This run uses the IHP SG13G2 PDK with a modified .lib file. The gates' delay, capacitance and power values were changed, so the results differ from those of the original IHP SG13G2. The other PDK files (.lef, .gds, wire RC) are unchanged.

$ cat src/rtl/sync_fifo_fwft.sv
// sync_fifo_fwft: synchronous FIFO with registered or first-word-fall-through read,
// margin flags, sticky error flags and optional end-of-frame tracking.
module sync_fifo_fwft #(
    parameter int WIDTH        = 8,
    parameter int SIZE         = 5,
    parameter int FULL_MARGIN  = 0,
    parameter int EMPTY_MARGIN = 0,
    parameter int FWFT         = 0,
    parameter int EOF          = 0
) (
    input  logic             clk,
    input  logic             rst,
    input  logic             w_en,
    input  logic [WIDTH-1:0] data_in,
    input  logic             eof_in,
    input  logic             r_en,
    output logic [WIDTH-1:0] data_out,
    output logic             valid,
    output logic [SIZE:0]    count,
    output logic             full,
    output logic             empty,
    output logic             almost_empty,
    output logic             eof,
    output logic             err_overflow,
    output logic             err_underflow
);
    localparam int DEPTH = 1 << SIZE;
    localparam logic [SIZE:0] DEPTH_C = (SIZE+1)'(DEPTH);
    localparam logic [SIZE:0] FULL_TH = FULL_MARGIN >= DEPTH ? '0 : (SIZE+1)'(DEPTH - FULL_MARGIN);
    localparam logic [SIZE:0] AE_TH = EMPTY_MARGIN >= DEPTH ? DEPTH_C : (SIZE+1)'(EMPTY_MARGIN);

    logic [WIDTH-1:0] mem [DEPTH];
    logic [SIZE-1:0]  w_ptr, r_ptr;
    logic [SIZE:0]    count_next, stored;
    logic             empty_q, eof_flag, w_ok, rd, slot, load_mem, load_in, adv;

    // In FWFT mode the output register is refilled whenever it is free or being popped;
    // a write into a FIFO with nothing stored behind the head goes straight to data_out.
    always_comb begin
        w_ok       = w_en && !eof && count != DEPTH_C;
        rd         = FWFT != 0 ? r_en && valid : r_en && !empty_q;
        stored     = count - {{SIZE{1'b0}}, valid};
        slot       = FWFT != 0 && (!valid || rd);
        load_mem   = slot && stored != '0;
        load_in    = slot && stored == '0 && w_ok;
        adv        = FWFT != 0 ? load_mem || load_in : rd;
        count_next = count + {{SIZE{1'b0}}, w_ok} - {{SIZE{1'b0}}, rd};
    end

    assign empty = FWFT != 0 ? !valid : empty_q;

    always_ff @(posedge clk)
        if (w_ok) mem[w_ptr] <= data_in;

    always_ff @(posedge clk or posedge rst) begin
        if (rst) begin
            w_ptr         <= '0;
            r_ptr         <= '0;
            count         <= '0;
            full          <= FULL_MARGIN >= DEPTH;
            empty_q       <= 1'b1;
            almost_empty  <= 1'b1;
            valid         <= 1'b0;
            data_out      <= '0;
            err_overflow  <= 1'b0;
            err_underflow <= 1'b0;
            eof_flag      <= 1'b0;
            eof           <= 1'b0;
        end else begin
            w_ptr         <= w_ptr + SIZE'(w_ok);
            r_ptr         <= r_ptr + SIZE'(adv);
            count         <= count_next;
            full          <= count_next >= FULL_TH;
            empty_q       <= count_next == '0;
            almost_empty  <= count_next <= AE_TH;
            valid         <= FWFT != 0 ? (valid && !rd) || load_mem || load_in : rd;
            data_out      <= load_in ? data_in : (load_mem || (FWFT == 0 && rd)) ? mem[r_ptr] : data_out;
            err_overflow  <= err_overflow || (w_en && !w_ok);
            err_underflow <= err_underflow || (r_en && !rd);
            eof_flag      <= eof_flag || (EOF != 0 && eof_in);
            eof           <= eof || (eof_flag && count == '0 && !w_en);
        end
    end
endmodule

$ cat config.mk
export PLATFORM = ihp-sg13g2
export DESIGN_NAME = sync_fifo_fwft
export DESIGN_NICKNAME = d
export VERILOG_FILES = /design/src/rtl/sync_fifo_fwft.sv
export SDC_FILE = /design/constraint.sdc
export NUM_CORES = 1
export LEC_CHECK = 0
export BUFFER_PORTS_ARGS = -buffer_cell sg13g2_buf_2
export CAP_MARGIN = 40
export CORE_ASPECT_RATIO = 0.6
export CORE_MARGIN = 22
export CORE_UTILIZATION = 45
export CTS_BUF_LIST = sg13g2_buf_2 sg13g2_buf_4 sg13g2_buf_8
export DETAILED_ROUTE_END_ITERATION = 10
export LIB_FILES = /design/modified/sg13g2_stdcell_typ_1p20V_25C.lib
export PLACE_DENSITY_LB_ADDON = 0.05
export SLEW_MARGIN = 5
export SYNTH_ARGS = -nofsm -noshare
export SYNTH_HDL_FRONTEND = slang
export SYNTH_SLANG_ARGS = --single-unit
$ cat constraint.sdc
create_clock -name clk -period 3.75 [get_ports clk]
set_input_delay 0.375 -clock clk [delete_from_list [all_inputs] [get_ports clk]]
set_output_delay 0.375 -clock clk [all_outputs]
set_load 0.05 [all_outputs]
$ cat ihp-sg13g2_excerpts/config.mk
# Excerpt of ihp-sg13g2/config.mk
# The design's config.mk overrides what is set with ?=.
export DONT_USE_CELLS += \
sg13g2_lgcp_1 \
sg13g2_sighold \
sg13g2_slgcp_1 \
sg13g2_dfrbp_2
export MIN_ROUTING_LAYER    ?= Metal2
export MAX_ROUTING_LAYER    ?= Metal5
$ cat ihp-sg13g2_excerpts/tech.lef
# Excerpt of ihp-sg13g2/lef/sg13g2_tech.lef
LAYER Metal2
  TYPE ROUTING ;
  DIRECTION VERTICAL ;
  PITCH 0.48 ;
  WIDTH 0.20 ;
END Metal2
LAYER Metal3
  TYPE ROUTING ;
  DIRECTION HORIZONTAL ;
  PITCH 0.42 ;
  WIDTH 0.20 ;
END Metal3
LAYER Metal4
  TYPE ROUTING ;
  DIRECTION VERTICAL ;
  PITCH 0.48 ;
  WIDTH 0.20 ;
END Metal4
LAYER Metal5
  TYPE ROUTING ;
  DIRECTION HORIZONTAL ;
  PITCH 0.42 ;
  WIDTH 0.20 ;
END Metal5
# Excerpt of ihp-sg13g2/lef/sg13g2_stdcell.lef
SITE CoreSite
  CLASS CORE ;
  SIZE 0.48 BY 3.78 ;
END CoreSite
$ cat ihp-sg13g2_excerpts/setRC.tcl
# Excerpt of ihp-sg13g2/setRC.tcl
# kohm/um and pF/um, for estimates until the routed wires are extracted.
set_layer_rc -layer Metal2 -resistance 2.53519E-03 -capacitance 1.69121E-04
set_layer_rc -layer Metal3 -resistance 1.54329E-03 -capacitance 1.82832E-04
set_layer_rc -layer Metal4 -resistance 6.31424E-04 -capacitance 1.66454E-04
set_layer_rc -layer Metal5 -resistance 6.84051E-04 -capacitance 8.57431E-05
set_wire_rc -signal -resistance 2.07259E-03 -capacitance 1.73072E-04
set_wire_rc -clock -resistance 2.48603E-03 -capacitance 1.44812E-04
$ cat ihp-sg13g2_excerpts/modified/cells.lib
/* modified .lib (not the original values) */
/* Excerpt of the modified library that the flow read. Cells: for some kinds of gate, the type with
   the most total area after synthesis of the first run. Some cells of the worst setup path after
   synthesis of the first run are included. Delay tables are given for some arcs of that path, cut
   to the rows and columns near its slews and loads. Of an arc's conditions, only those that set its
   delay on the path are kept. Further tables are examples, with their first few index points only.
   Other cells, attributes and tables are omitted. */
/* /design/modified/sg13g2_stdcell_typ_1p20V_25C.lib (modified) */
library (sg13g2_stdcell_typ_1p20V_25C) {
  delay_model : table_lookup;
  capacitive_load_unit (1,pf);
  leakage_power_unit : "1pW";
  time_unit : "1ns";
  voltage_unit : "1V";
  nom_voltage : 1.2;
  power_lut_template (POWER_7x7ds1) {
    variable_1 : input_transition_time;
    variable_2 : total_output_net_capacitance;
  }
  lu_table_template (TIMING_DELAY_7x7ds1) {
    variable_1 : input_net_transition;
    variable_2 : total_output_net_capacitance;
  }
  power_lut_template (passive_POWER_7x1ds1) {
    variable_1 : input_transition_time;
  }
  cell (sg13g2_a21oi_1) {
    area : 9.072;
    cell_leakage_power : 192.321;
    pin (Y) {
      direction : "output";
      function : "!((A1*A2)+B1)";
      timing () {
        related_pin : "A1";
        timing_sense : negative_unate;
        timing_type : combinational;
        cell_rise (TIMING_DELAY_7x7ds1) {
          index_1 ("0.0186, 0.0966");
          index_2 ("0.001, 0.0234");
          values ( \
            "0.0731799, 0.278777", \
            "0.113331, 0.329413" \
          );
        }
      }
    }
    pin (A1) {
      direction : "input";
      capacitance : 0.00421949;
    }
    pin (A2) {
      direction : "input";
      capacitance : 0.00426929;
    }
    pin (B1) {
      direction : "input";
      capacitance : 0.00402961;
    }
  }
  cell (sg13g2_and2_1) {
    area : 9.072;
    cell_leakage_power : 324.76;
    pin (X) {
      direction : "output";
      function : "(A*B)";
      timing () {
        related_pin : "A";
        timing_sense : positive_unate;
        timing_type : combinational;
        cell_rise (TIMING_DELAY_7x7ds1) {
          index_1 ("0.0186, 0.0966");
          index_2 ("0.001, 0.0234");
          values ( \
            "0.0835348, 0.170203", \
            "0.124094, 0.211989" \
          );
        }
      }
    }
    pin (A) {
      direction : "input";
      capacitance : 0.00249171;
    }
    pin (B) {
      direction : "input";
      capacitance : 0.0024854;
    }
  }
  cell (sg13g2_buf_1) {
    area : 7.2576;
    cell_leakage_power : 229.459;
    pin (X) {
      direction : "output";
      function : "A";
      internal_power () {
        related_pin : "A";
        rise_power (POWER_7x7ds1) {
          index_1 ("0.0186, 0.0966");
          index_2 ("0.001, 0.0234, 0.039");
          values ( \
            "0.00325722, 0.00349092, 0.00348492", \
            "0.00310254, 0.00329409, 0.00333787" \
          );
        }
      }
    }
    pin (A) {
      direction : "input";
      capacitance : 0.00323665;
    }
  }
  cell (sg13g2_buf_4) {
    area : 14.5152;
    pin (X) {
      direction : "output";
      function : "A";
      timing () {
        related_pin : "A";
        timing_sense : positive_unate;
        timing_type : combinational;
        cell_fall (TIMING_DELAY_7x7ds1) {
          index_1 ("0.0186, 0.0966");
          index_2 ("0.001, 0.0936");
          values ( \
            "0.0643179, 0.130445", \
            "0.10284, 0.170007" \
          );
        }
      }
    }
    pin (A) {
      direction : "input";
      capacitance : 0.00529407;
    }
  }
  cell (sg13g2_dfrbpq_1) {
    area : 48.9888;
    cell_leakage_power : 1194.61;
    pin (Q) {
      direction : "output";
      function : "IQ";
      timing () {
        related_pin : "CLK";
        timing_sense : non_unate;
        timing_type : rising_edge;
        cell_rise (TIMING_DELAY_7x7ds1) {
          index_1 ("0.0186, 0.0966");
          index_2 ("0.0648, 0.108");
          values ( \
            "0.397356, 0.538415", \
            "0.442082, 0.583235" \
          );
        }
      }
    }
    pin (CLK) {
      direction : "input";
      capacitance : 0.00268659;
      internal_power () {
        rise_power (passive_POWER_7x1ds1) {
          index_1 ("0.0186, 0.0966, 0.174");
          values ( \
            "0.0107154, 0.0103407, 0.0103663" \
          );
        }
      }
    }
    pin (D) {
      direction : "input";
      capacitance : 0.00137703;
    }
    pin (RESET_B) {
      direction : "input";
      capacitance : 0.00493406;
    }
    ff (IQ,IQN) {
      clear : "RESET_B'";
      clocked_on : "CLK";
      next_state : "D";
    }
  }
  cell (sg13g2_inv_1) {
    area : 5.4432;
    cell_leakage_power : 136.087;
    pin (Y) {
      direction : "output";
      function : "!(A)";
      timing () {
        related_pin : "A";
        timing_sense : negative_unate;
        timing_type : combinational;
        cell_rise (TIMING_DELAY_7x7ds1) {
          index_1 ("0.0186, 0.0966");
          index_2 ("0.001, 0.0234, 0.039");
          values ( \
            "0.0201534, 0.083199, 0.125574", \
            "0.0390367, 0.124831, 0.168895" \
          );
        }
      }
    }
    pin (A) {
      direction : "input";
      capacitance : 0.0029248;
    }
  }
  cell (sg13g2_mux2_1) {
    area : 18.144;
    cell_leakage_power : 344.875;
    pin (X) {
      direction : "output";
      function : "(!S*A0)+(S*A1)";
      timing () {
        related_pin : "S";
        timing_sense : negative_unate;
        timing_type : combinational;
        when : "(A0 * !A1)";
        cell_rise (TIMING_DELAY_7x7ds1) {
          index_1 ("0.0186, 0.0966");
          index_2 ("0.001, 0.0234");
          values ( \
            "0.0993833, 0.158931", \
            "0.128022, 0.18766" \
          );
        }
      }
      internal_power () {
        related_pin : "S";
        rise_power (POWER_7x7ds1) {
          index_1 ("0.0186, 0.0966, 0.174");
          index_2 ("0.001, 0.0234, 0.039");
          values ( \
            "0.00698911, 0.00728217, 0.00730335", \
            "0.00691878, 0.00719698, 0.00724195", \
            "0.00689476, 0.00711844, 0.00716587" \
          );
        }
      }
    }
    pin (A0) {
      direction : "input";
      capacitance : 0.00266933;
    }
    pin (A1) {
      direction : "input";
      capacitance : 0.00276923;
    }
    pin (S) {
      direction : "input";
      capacitance : 0.0048483;
    }
  }
  cell (sg13g2_nand2_1) {
    area : 7.2576;
    cell_leakage_power : 184.428;
    pin (Y) {
      direction : "output";
      function : "!(A*B)";
    }
    pin (A) {
      direction : "input";
      capacitance : 0.00369399;
    }
    pin (B) {
      direction : "input";
      capacitance : 0.00381199;
    }
  }
  cell (sg13g2_nand3_1) {
    area : 9.072;
    pin (Y) {
      direction : "output";
      function : "!(A*B*C)";
      timing () {
        related_pin : "C";
        timing_sense : negative_unate;
        timing_type : combinational;
        cell_fall (TIMING_DELAY_7x7ds1) {
          index_1 ("0.0966, 0.174, 0.3294");
          index_2 ("0.001, 0.0234, 0.039");
          values ( \
            "0.0737747, 0.199149, 0.2823", \
            "0.0889012, 0.222663, 0.306909", \
            "0.109692, 0.262932, 0.352031" \
          );
        }
      }
    }
    pin (A) {
      direction : "input";
      capacitance : 0.00368611;
    }
    pin (B) {
      direction : "input";
      capacitance : 0.00385215;
    }
    pin (C) {
      direction : "input";
      capacitance : 0.00381334;
    }
  }
  cell (sg13g2_nor2_1) {
    area : 7.2576;
    cell_leakage_power : 98.679;
    pin (Y) {
      direction : "output";
      function : "!(A+B)";
    }
    pin (A) {
      direction : "input";
      capacitance : 0.00304068;
    }
    pin (B) {
      direction : "input";
      capacitance : 0.00291906;
    }
  }
  cell (sg13g2_nor2_2) {
    area : 10.8864;
    pin (Y) {
      direction : "output";
      function : "!(A+B)";
      timing () {
        related_pin : "B";
        timing_sense : negative_unate;
        timing_type : combinational;
        cell_rise (TIMING_DELAY_7x7ds1) {
          index_1 ("0.0186, 0.0966, 0.174");
          index_2 ("0.001, 0.0234");
          values ( \
            "0.0347882, 0.111235", \
            "0.0577751, 0.149231", \
            "0.0696035, 0.181007" \
          );
        }
      }
    }
    pin (A) {
      direction : "input";
      capacitance : 0.00580332;
    }
    pin (B) {
      direction : "input";
      capacitance : 0.00560432;
    }
  }
  cell (sg13g2_o21ai_1) {
    area : 9.072;
    cell_leakage_power : 202.624;
    pin (Y) {
      direction : "output";
      function : "!((A1+A2)*B1)";
      timing () {
        related_pin : "A1";
        timing_sense : negative_unate;
        timing_type : combinational;
        cell_rise (TIMING_DELAY_7x7ds1) {
          index_1 ("0.0186, 0.0966");
          index_2 ("0.001, 0.0234, 0.039");
          values ( \
            "0.0895676, 0.29966, 0.443519", \
            "0.127767, 0.343083, 0.48732" \
          );
        }
      }
    }
    pin (A1) {
      direction : "input";
      capacitance : 0.00350641;
    }
    pin (A2) {
      direction : "input";
      capacitance : 0.00347422;
    }
    pin (B1) {
      direction : "input";
      capacitance : 0.00333802;
    }
  }
  cell (sg13g2_or2_1) {
    area : 9.072;
    cell_leakage_power : 136.725;
    pin (X) {
      direction : "output";
      function : "(A+B)";
      timing () {
        related_pin : "A";
        timing_sense : positive_unate;
        timing_type : combinational;
        cell_rise (TIMING_DELAY_7x7ds1) {
          index_1 ("0.0186, 0.0966");
          index_2 ("0.001, 0.0234");
          values ( \
            "0.06764, 0.146809", \
            "0.112236, 0.192034" \
          );
        }
      }
    }
    pin (A) {
      direction : "input";
      capacitance : 0.00244406;
    }
    pin (B) {
      direction : "input";
      capacitance : 0.00227415;
    }
  }
  cell (sg13g2_tiehi) {
    area : 7.2576;
    cell_leakage_power : 135.294;
    pin (L_HI) {
      direction : "output";
      function : "1";
    }
  }
  cell (sg13g2_xnor2_1) {
    area : 14.5152;
    cell_leakage_power : 356.424;
    pin (Y) {
      direction : "output";
      function : "!(A^B)";
      timing () {
        related_pin : "A";
        timing_sense : non_unate;
        timing_type : combinational;
        cell_rise (TIMING_DELAY_7x7ds1) {
          index_1 ("0.0186, 0.0966");
          index_2 ("0.001, 0.0234, 0.039");
          values ( \
            "0.0587478, 0.201328, 0.298455", \
            "0.0884928, 0.23607, 0.333589" \
          );
        }
      }
    }
    pin (A) {
      direction : "input";
      capacitance : 0.00522826;
    }
    pin (B) {
      direction : "input";
      capacitance : 0.00473213;
    }
  }
}
# results with the modified .lib
# Word level (Yosys, flattened, before mapping)
# Memories as Yosys holds them, arrays and structs flattened. A register that Yosys moved wholly into a read port is not among the register bits.
# Index checks and enable logic that the tools add are counted.
# op_classes
bitwise_logic	0
magnitude_cmp	2
n_addsub	4
mux	2
reduce_logical	10
multipliers	0
shift	0
eq_ne	1
div_mod_pow	0
# ops
cell	count
adder 5 x 1 -> 5 bit	2
adder 6 x 1 -> 6 bit	1
greater-or-equal comparator 6 bit (second input constant)	1
less-or-equal comparator 6 x 1 -> 1 bit (second input constant)	1
zero test 6 bit	1
inequality test 6 bit (second input constant)	1
subtractor 6 x 1 -> 6 bit	1
logical AND 1 bit	4
zero test 1 bit	3
logical OR 1 bit	2
2-to-1 mux 1 bit	2
# totals
elab_cells	29
inputBits	13
mem_bits_rw	256
ff_bits	22
latchBits	0
mem_bits_ro	0
output_inout_bits	21
n_memories	1
# mem_list
name	depth	width	rd	rd_clocked_by_memory_dff	wr	line	source
mem	32	8	1	1	1	32	logic [WIDTH-1:0] mem [DEPTH];

# Depth between registers and ports, before layout
# Gate-level depths: netlist of the first run.
# logic_depth
word_depth	5
ltp_mapped	9
ltp_nobuf	7

# Worst setup path before layout of the first run
# Ideal clock, no wire load.
# synth_path
path_type	register to register
from	register count[0]
to	memory mem[29][0]
t_arrival_ns	1.452
setup_ns	0.138
setup_slack_ns	2.161
path_stages_with_launch	9
required_ns	3.612
n_path_buf	2
cell_sequence	dfrbpq_1 nor2_2 nand3_1 nand3_1 nor2_2 buf_8 nand4_1 buf_4 mux2_1
# synth_via
elab_chain_cells	4
# synth_lines
item	line	source
start, declared	19	output logic [SIZE:0] count,
start signal, assigned	72	count <= count_next;
inequality test 6 bit	40	w_ok = w_en && !eof && count != DEPTH_C;
logical AND 1 bit	40	
2-to-1 mux 1 bit	53	if (w_ok) mem[w_ptr] <= data_in;
2-to-1 mux 1 bit (implied by the code)	53	
end, declared	32	
# No other way between the ends.

# Final worst setup path of the first run
# layout_path
from	register count[0]
to	memory mem[29][6]
# Same word-level chain as after synthesis.

# Cells and area after synthesis of the first run, for the excerpt's cell types
# synth_cell_usage
cell	count	area_um2
dfrbpq_1	284	13912.8
mux2_1	277	5025.9
buf_1	49	355.6
buf_4	12	174.2
xnor2_1	12	174.2
nor2_1	23	166.9
o21ai_1	17	154.2
nand2_1	21	152.4
nand3_1	16	145.2
or2_1	10	90.7
a21oi_1	6	54.4
and2_1	6	54.4
inv_1	8	43.5
nor2_2	3	32.7
tiehi	1	7.3
other types (18)	157	3434.6
total	902	23979.0

# Cell delays on the worst setup path before layout of the first run
# Ideal clock, no wire load.
# synth_path_start
path_type	register to register
launch_clk_at_ns	0.0000
# synth_path_arcs
cell	pins	edge_in_out	input_slew_ns	fanout	load_pF	arc_delay_ns
dfrbpq_1	CLK to Q	rise to rise	0.0000	8	0.0792	0.4338
nor2_2	A to Y	rise to fall	0.3858	4	0.0136	0.1502
nand3_1	B to Y	fall to rise	0.1079	4	0.0159	0.1015
nand3_1	C to Y	rise to fall	0.1103	4	0.0191	0.1788
nor2_2	B to Y	fall to rise	0.1606	1	0.0124	0.1228
buf_8	A to X	rise to rise	0.1028	8	0.0450	0.1166
nand4_1	D to Y	rise to fall	0.0402	1	0.0051	0.1091
buf_4	A to X	fall to fall	0.0932	8	0.0384	0.1283
mux2_1	S to X	fall to rise	0.0469	1	0.0014	0.1107
# synth_capture
t_arrival_ns	1.4519
required_ns	3.6124
setup_slack_ns	2.1605

# results with the modified .lib
==> results of run 1 <==
==> state kept, by name, summed over array words and instances (netlist names), 5 cells and up <==
name / flops
data_out: 8
count: 6
mem: 256
r_ptr: 5
w_ptr: 5
==> layer usage <==
metal   global-route usage (%)  share of wire (%)  vias to the layer above
Metal1                       -                  -                     3930
Metal5                       0              0.016                        -
Metal4                       0               0.97                        2
Metal3                    15.0                 55                       52
Metal2                    15.0                 44                     3271
==> critical path: cells and delay by family (launching register included) <==
kind	cells	cell delay, ns
DFF	1	0.32
muxes	1	0.24
and+or+nand+nor	5	1.63
==> where the power goes <==
group	switching, mW	total (mW)	internal (mW)
Combinational	1.28	2.65	1.38
Clock	0.830	1.38	0.551
Sequential	0.478	6.15	5.68
Total	2.59	10.2	7.60
==> per-stage QoR <==
step	instance area [sq um]	worst slack, ns
floorplan	25800	2.16
global placement	25800	1.38
detailed placement	25800	1.38
CTS	27000	1.36
global route	27000	1.19
finish	27000	1.41
==> cell type report <==
cell class / count / area (sq um) / area share (%)
sequential: 284 / 13900 / 51.5
multi-input combinational: 517 / 9180 / 34.0
tie: 257 / 1870 / 6.91
clock buffer: 49 / 1160 / 4.28
timing repair buffer: 106 / 827 / 3.06
inverter: 9 / 50.8 / 0.188
clock inverter: 1 / 10.9 / 0.0403
==> placed cells by master (no fill, tap or decap) <==
cell type and instances:
and2_1 6, mux2_1 277, nor2_1 23, nand3_1 16, a21oi_1 6, nor3_2 1
nand4_1 6, nor4_1 8, tielo 1, buf_8 49, nand2_2 9, nand2_1 21
nor2_2 3, nor3_1 5, nor2b_1 9, mux4_1 65, nor2b_2 1, o21ai_1 17
dfrbpq_1 284, inv_4 1, buf_2 32, xnor2_1 12, inv_2 1, or2_1 10
inv_1 8, a21o_1 2, or3_1 1, and3_1 1, tiehi 256, buf_1 74
xor2_1 5, nand2b_1 11, a22oi_1 2
==> logic make-up (layout without fill, tap and decap cells) <==
group	count (synthesis)	in the layout	synth area share, %
muxes	342	342	31.3
xor gates and xnor gates	17	17	1.03
and+or+nand+nor	131	131	4.90
DFF	284	284	58.0
other	2	257	0.0605
AOI/OAI and AO/OA	27	27	1.07
buffers and inverters	99	165	3.64
==> path summary, 6_finish.rpt <==
kind | start | endpoint | slack [ns] | depth (start not counted)
min in group asynchronous | rst | data_out[7] | 0.38 | 2
max | count[0] | mem[29][6] | 1.41 | 6
min | data_in[4] | mem[27][4] | 0.26 | 2
max in group asynchronous | rst | data_out[4] | 2.65 | 4
min reg2reg | mem[19][4] | mem[19][4] | 0.34 | 1
max reg2reg | count[0] | mem[29][6] | 1.41 | 6
==> results.sh, run 1 <==
export IMPL_post_cts_setup_buffers=0
export IMPL_insertion_delay_ns=0.33
export IMPL_postRouteAntennaNets=0
export IMPL_synthFlopType="dfrbpq_1"
export IMPL_antennaDiodeCount=0
export IMPL_min_period_ns=2.34
export IMPL_initial_utilization_pct=45.4
export IMPL_fin_skew_ns=0.0106
export IMPL_cts_max_path_buffers=3
export IMPL_path_max_fanout=8
export IMPL_dr_pass1_iters=4
export IMPL_path_clk_slew_ns=0.03
export IMPL_final_nets=1233
export IMPL_arrival_ns=2.52
export IMPL_die_w_um=342
export IMPL_rsz0062_at_grt="false"
export IMPL_drt_iter0_markers=207
export IMPL_whs_ns=0.259
export IMPL_core_sq_um=52900
export IMPL_start_kind="flip-flop"
export IMPL_utilization_pct=51.1
export IMPL_dp_hpwl_um=31400
export IMPL_crit_chain="nor2_2 > nand3_1 > nand3_1 > nor2_2 > nand4_1 > mux2_1"
export IMPL_crit_slowest_cell="nand4_1"
export IMPL_peakVddDrop_v=0.00339
export IMPL_fp_dieH_um=223
export IMPL_synth_top_area_share_pct=58.0
export IMPL_max_freq_ghz=0.428
export IMPL_synth_seq_area_share_pct=58.0
export IMPL_cap_violations=0
export IMPL_antenna_found_initial=0
export IMPL_status="complete, no violations"
export IMPL_layout_drive_gt1_share_pct=7.93
export IMPL_drv_fanout=0
export IMPL_syn_to_final_growth_pct=12.6
export IMPL_syn_inst=902
export IMPL_power_leakage_nw=4030
export IMPL_io_buffers=31
export IMPL_die_area_sq_um=76200
export IMPL_dr_wl_metal3_um=23600
export IMPL_drc=0
export IMPL_min_path_type="input pin to flip-flop"
export IMPL_worst_setup_path_end_kind="flip-flop"
export IMPL_cts_buffers=45
export IMPL_post_drt_wl_per_cell_um=35.1
export IMPL_crit_type="flip-flop to flip-flop"
export IMPL_slowest_delay_ns=0.75
export IMPL_ys_warn_count=1
export IMPL_synth_commonest_cells="dfrbpq_1, mux2_1, mux4_1, buf_1, buf_2"
export IMPL_hold_viol=0
export IMPL_synth_area_sq_um=24000
export IMPL_cts_sinks=284
export IMPL_fp_row_count=47
export IMPL_synth_most_common_cell="dfrbpq_1"
export IMPL_worst_pin_slew_ns=0.864
export IMPL_postCtsHoldBufs=0
export IMPL_relSlewSlack_pct=65.5
export IMPL_grt_max_degree=9
export IMPL_synth_area_leaders="dfrbpq_1, mux2_1, mux4_1"
export IMPL_vias=7255
export IMPL_setup_viol=0
export IMPL_wl_metal4_um=416
export IMPL_overflow=0
export IMPL_finalSetupTns_ns=0
export IMPL_drt_vias_per_instance=5.93
export IMPL_wl_metal2_um=19000
export IMPL_synth_seq_cells=284
export IMPL_stdcell_count=1223
export IMPL_grt_usage_pct=7.52
export IMPL_worstPathRequired_ns=3.94
export IMPL_avgSynthCellArea_sq_um=26.6
export IMPL_root_buffer="buf_8"
export IMPL_dpl_cell_count=1173
export IMPL_cts_resized=0
export IMPL_h_tree_depth=3
export IMPL_yosys_area_top_type="dfrbpq_1"
export IMPL_finalPower_mw=10.2
export IMPL_p_per_area_nw_per_um2=377
export IMPL_ioPinCount=34
export IMPL_grt_first_pass_wirelength_um=63600
export IMPL_ys_types=33
export IMPL_fin_crit_sh_pct=62.3
export IMPL_wirelength_um=43000
export IMPL_drv_slew=0
export IMPL_grt_pass1_vias=8193
export IMPL_routabilityCongestion=0.478
export IMPL_nWellTaps=0
export IMPL_fillCellCount=2784
export IMPL_cts_tree="done"
Power figures use the tool's default switching activity.
==> run 2: changes to the inputs <==
==> constraint.sdc (replaced) <==
create_clock -name clk -period 2.4 [get_ports clk]
set_input_delay 0.24 -clock clk [delete_from_list [all_inputs] [get_ports clk]]
set_output_delay 0.24 -clock clk [all_outputs]
set_load 0.05 [all_outputs]
# results with the modified .lib
==> run 2 against run 1 <==
Sequential power increased by 57%. Sequential share of layout area decreased by 0.64 points. Worst setup slack got worse by 0.96 ns. Routed wire length increased by 1.6%. Combinational power increased by 59%. Clock power increased by 57%. Critical path depth increased by 1. Core utilization increased by 0.65 points. Cell area increased by 1.3%. Clock skew increased by 0.0032 ns. Critical endpoint is now mem[29][3]. Largest power group unchanged. Highest routed layer is now Metal4.
==> results.sh, run 2 (synthesis results as in run 1) <==
export IMPL_status="complete, no violations"
export IMPL_fin_skew_ns=0.0138
export IMPL_cts_buffers=45
export IMPL_root_buffer="buf_8"
export IMPL_path_clk_slew_ns=0.03
export IMPL_slowest_delay_ns=0.36
export IMPL_vias=7283
export IMPL_cts_sinks=284
export IMPL_regArea_sq_um=13900
export IMPL_die_w_um=342
export IMPL_ioPinCount=34
export IMPL_peakVddDrop_v=0.00713
export IMPL_dr_pass1_iters=4
export IMPL_dp_hpwl_um=31900
export IMPL_drv_fanout=0
export IMPL_power_leakage_nw=4000
export IMPL_min_path_type="input pin to flip-flop"
export IMPL_cts_max_path_buffers=3
export IMPL_fin_crit_sh_pct=80.9
export IMPL_cts_resized=0
export IMPL_relSlewSlack_pct=82.0
export IMPL_h_tree_depth=3
export IMPL_fillCellCount=2778
export IMPL_seqPwrFrac_pct=60.1
export IMPL_cts_tree="done"
export IMPL_die_area_sq_um=76200
export IMPL_antennaDiodeCount=0
export IMPL_final_common_cell="dfrbpq_1"
export IMPL_overflow=0
export IMPL_initial_utilization_pct=45.4
export IMPL_arrival_ns=2.14
export IMPL_crit_slowest_cell="nor2_2"
export IMPL_p_per_area_nw_per_um2=586
export IMPL_grt_first_pass_wirelength_um=64400
export IMPL_combPwrFrac_pct=26.3
export IMPL_post_drt_wl_per_cell_um=34.8
export IMPL_reg_top3="mem (256), data_out (8), count (6)"
export IMPL_p_switching_mw=4.09
export IMPL_rsz0062_at_grt="false"
export IMPL_largest_reg_flops=256
export IMPL_final_nets=1266
export IMPL_grt_pass1_vias=8184
export IMPL_routabilityCongestion=0.479
export IMPL_postRouteAntennaNets=0
export IMPL_path_max_fanout=8
export IMPL_drv_slew=0
export IMPL_wl_metal4_um=175
export IMPL_ff2ff_path_depth=7
export IMPL_layout_drive_gt1_share_pct=9.08
export IMPL_cap_violations=0
export IMPL_worst_pin_slew_ns=0.451
export IMPL_wl_metal2_um=19300
export IMPL_nWellTaps=0
export IMPL_worstPathRequired_ns=2.60
export IMPL_antenna_found_initial=0
export IMPL_most_common_layout_cells="dfrbpq_1, mux2_1, tiehi"
export IMPL_start_kind="flip-flop"
export IMPL_drc=0
export IMPL_finalSetupTns_ns=0
export IMPL_multi_input_area_sq_um=9180
export IMPL_r2r_setup_slack_ns=0.46
export IMPL_max_freq_ghz=0.515
export IMPL_drt_iter0_markers=202
export IMPL_max_flop_register="mem"
export IMPL_wirelength_um=43700
export IMPL_fp_row_count=47
export IMPL_syn_to_final_growth_pct=14.0
export IMPL_core_sq_um=52900
export IMPL_clockPowerShare_pct=13.6
export IMPL_drt_vias_per_instance=5.80
export IMPL_crit_chain="nor2_2 > nand3_1 > nand3_1 > nor2_2 > nand4_1 > buf_1 > mux2_1"
export IMPL_fp_dieH_um=223
export IMPL_finalPower_mw=16.0
export IMPL_hold_depth=2
export IMPL_grt_max_degree=9
export IMPL_grt_usage_pct=7.66
export IMPL_dr_wl_metal3_um=24200
export IMPL_post_cts_setup_buffers=0
export IMPL_postCtsHoldBufs=0
export IMPL_p_int_mw=11.9
export IMPL_io_buffers=31
export IMPL_setup_viol=0
export IMPL_min_period_ns=1.94
export IMPL_switching_share_pct=25.5
export IMPL_hold_viol=0
export IMPL_worst_setup_path_end_kind="flip-flop"
export IMPL_crit_type="flip-flop to flip-flop"
export IMPL_insertion_delay_ns=0.35
export IMPL_routed_top_layer="Metal4"
## run 2: changes by cell type in the layout (fill, tap and decap cells not counted), sizes merged
cell / previous run / this run
buf: 155 / 188
## run 2: layer usage
| layer | vias up | global-route usage (%) |
|---|---|---|
| Metal5 | - | 0 |
| Metal4 | 0 | 0 |
| Metal3 | 32 | 15.3 |
| Metal2 | 3257 | 15.2 |
| Metal1 | 3994 | - |
## run 2: worst paths after layout
check,startpoint,end
setup / recovery,count[0],mem[29][3]
hold / removal,data_in[2],mem[7][2]
setup reg to reg,count[0],mem[29][3]
hold reg to reg,mem[26][3],mem[26][3]
max in group asynchronous,rst,data_out[5]
min in group asynchronous,rst,valid
## run 2: metrics by stage
step | instances | area (sq um) | utilization (%) | setup slack, ns | hold WS [ns]
6_report | 1256 | 27300 | 51.7 | 0.459 | 0.101
5_1_grt | 1256 | 27300 | 51.7 | 0.234 | 0.0576
3_5_place_dp | 1206 | 26200 | 49.5 | 0.445 | 0.330
3_3_place_gp | 1206 | 26200 | 49.5 | 0.439 | 0.329
4_1_cts | 1256 | 27300 | 51.7 | 0.429 | 0.0708
2_1_floorplan | 1157 | 25800 | - | 0.811 | 0.319
## run 2: power groups by stage
stage	Sequential (mW)	Combinational, mW	Clock (mW)
after floorplan	9.57	3.13	0
after global placement	9.71	4.23	0
after detailed placement	9.71	4.25	0
after CTS	9.64	4.29	2.20
after global routing	9.79	4.62	2.36
final	9.63	4.21	2.17
## run 2: final cells by class
class | instances | area share (%)
flip-flops and latches | 284 | 50.9
multi-input cells | 517 | 33.6
clock inverters | 1 | 0.0398
inverters | 9 | 0.186
tie cells | 257 | 6.82
clock buffers | 49 | 4.23
repair buffers | 139 | 4.27
## run 2: critical path, delay by kind of cell (launching register included)
kind          cells  cell delay [ns]
simple gates      5             1.03
flops             1             0.33
mux               1             0.16
buf+inv           1             0.28
==> run 3: changes to the inputs <==
==> constraint.sdc (replaced) <==
create_clock -name clk -period 1.7 [get_ports clk]
set_input_delay 0.17 -clock clk [delete_from_list [all_inputs] [get_ports clk]]
set_output_delay 0.17 -clock clk [all_outputs]
set_load 0.05 [all_outputs]
# results with the modified .lib
==> run 3 against run 2 <==
Sequential power increased by 40%. Clock skew is 0.0023 ns lower. Die area unchanged. Cell area grew 1.8%. Non-clock buffer count increased by 33. Fmax is 20% higher.
==> results.sh, run 3 (synthesis results as in run 1) <==
export IMPL_cts_buffers=45
export IMPL_cts_tree="done"
export IMPL_min_period_ns=1.62
export IMPL_hold_viol=0
export IMPL_routabilityCongestion=0.478
export IMPL_insertion_delay_ns=0.35
export IMPL_grt_first_pass_wirelength_um=65600
export IMPL_drt_vias_per_instance=5.85
export IMPL_cts_max_path_buffers=3
export IMPL_antenna_found_initial=0
export IMPL_crit_slowest_cell="nand3_1"
export IMPL_die_area_sq_um=76200
export IMPL_fin_skew_ns=0.0115
export IMPL_worst_setup_path_end_kind="flip-flop"
export IMPL_wirelength_um=43900
export IMPL_crit_type="flip-flop to flip-flop"
export IMPL_fin_crit_sh_pct=95.3
export IMPL_most_common_layout_cells="dfrbpq_1, mux2_1, tiehi"
export IMPL_place_ws_ns=-0.00320
export IMPL_final_nets=1299
export IMPL_max_flop_register="mem"
export IMPL_worstPathRequired_ns=1.90
export IMPL_layout_drive_gt1_share_pct=12.2
export IMPL_relSlewSlack_pct=82.0
export IMPL_max_freq_ghz=0.617
export IMPL_die_w_um=342
export IMPL_grt_pass1_vias=8506
export IMPL_dr_wl_metal3_um=24200
export IMPL_largest_reg_flops=256
export IMPL_syn_to_final_growth_pct=16.1
export IMPL_h_tree_depth=3
export IMPL_cts_sinks=284
export IMPL_drv_fanout=0
export IMPL_root_buffer="buf_8"
export IMPL_overflow=0
export IMPL_ioPinCount=34
export IMPL_slowest_delay_ns=0.27
export IMPL_fp_dieH_um=223
export IMPL_start_kind="flip-flop"
export IMPL_stdcell_count=1289
export IMPL_worst_slack_ns=0.0800
export IMPL_crit_chain="nor2_2 > nand3_1 > nand3_1 > nor2_2 > and2_1 > buf_1 > mux2_1"
export IMPL_finalSetupTns_ns=0
export IMPL_core_sq_um=52900
export IMPL_min_path_type="input pin to flip-flop"
export IMPL_status="complete, no violations"
export IMPL_p_per_area_nw_per_um2=821
export IMPL_worst_pin_slew_ns=0.452
export IMPL_dr_pass1_iters=4
export IMPL_dp_hpwl_um=32300
export IMPL_setup_viol=0
export IMPL_fp_row_count=47
export IMPL_utilization_pct=52.7
export IMPL_reg_top3="mem (256), data_out (8), count (6)"
export IMPL_drv_slew=0
export IMPL_grt_max_degree=9
export IMPL_path_max_fanout=4
export IMPL_postRouteAntennaNets=0
export IMPL_multi_input_area_sq_um=9230
export IMPL_cap_violations=0
export IMPL_path_clk_slew_ns=0.03
export IMPL_initial_utilization_pct=45.4
export IMPL_io_buffers=31
export IMPL_vias=7545
export IMPL_wl_metal4_um=264
export IMPL_peakVddDrop_v=0.00775
export IMPL_arrival_ns=1.82
export IMPL_wl_metal2_um=19500
export IMPL_drt_iter0_markers=207
export IMPL_drc=0
export IMPL_fillCellCount=2759
export IMPL_dpl_cell_count=1234
export IMPL_post_drt_wl_per_cell_um=34.1
export IMPL_grt_usage_pct=7.77
export IMPL_whs_ns=0.0716
export IMPL_power_leakage_nw=3940
export IMPL_antennaDiodeCount=0
export IMPL_nWellTaps=0
export IMPL_final_common_cell="dfrbpq_1"
export IMPL_regArea_sq_um=13900
==> run 3: cell types whose count changed in the layout (fill, tap and decap cells not counted), sizes merged <==
cell	delta
dlygate4sd3	+1
buf	+32
==> run 3: layout make-up <==
| type | count | share of cell area, % |
|---|---|---|
| Clock buffer | 49 | 4.15 |
| Clock inverter | 1 | 0.0391 |
| Tie cell | 257 | 6.70 |
| Multi-Input combinational cell | 517 | 33.1 |
| Timing Repair Buffer | 172 | 5.79 |
| Sequential cell | 284 | 50.0 |
| Inverter | 9 | 0.189 |
==> run 3: layer usage <==
metal | up-vias | GRT usage [%] | share of wire [%]
Metal1 | 4067 | - | -
Metal2 | 3429 | 15.3 | 44
Metal3 | 49 | 15.6 | 55
Metal4 | 0 | 0 | 0.60
Metal5 | - | 0 | 0
==> run 3: worst paths after layout <==
path                                  from    endpoint  slack [ns]  depth (start not counted)
worst max-delay path              count[0]  mem[15][5]        0.08                          7
worst min-delay path            data_in[3]  mem[18][3]        0.07                          2
worst max register to register    count[0]  mem[15][5]        0.08                          7
worst min register to register  mem[12][4]  mem[12][4]        0.34                          1
max in group asynchronous              rst    count[4]        0.63                          5
min in group asynchronous              rst       valid        0.45                          3
==> run 3: worst max-delay path, delay by kind of cell, from the launching register on <==
family	cells	cell delay (ns)
multiplexers	1	0.17
flip-flops	1	0.23
buffers and inverters	1	0.20
AND/OR/NAND/NOR	5	0.87
==> run 3: per-stage QoR <==
step | total power [mW] | area, sq um
CTS | 23.0 | 27700
finish | 22.9 | 27800
global placement | 19.9 | 26500
global route | 24.0 | 27800
detailed placement | 19.9 | 26500
floorplan | 17.9 | 25800
==> run 3: timing repair <==
item / in CTS / in global routing
gates resized for setup: 1 / 19
endpoints found under the hold margin: 0 / 1
pin swaps: 1 / 4
setup buffers: 0 / 4
hold buffers: 0 / 1
setup endpoints to repair: 1 / 99
==> run 3: report_power, final <==
part / total, mW / internal, mW / switching [mW]
clock: 3.06 / 1.21 / 1.84
combinational: 6.28 / 3.23 / 3.05
sequential: 13.5 / 12.5 / 1.00
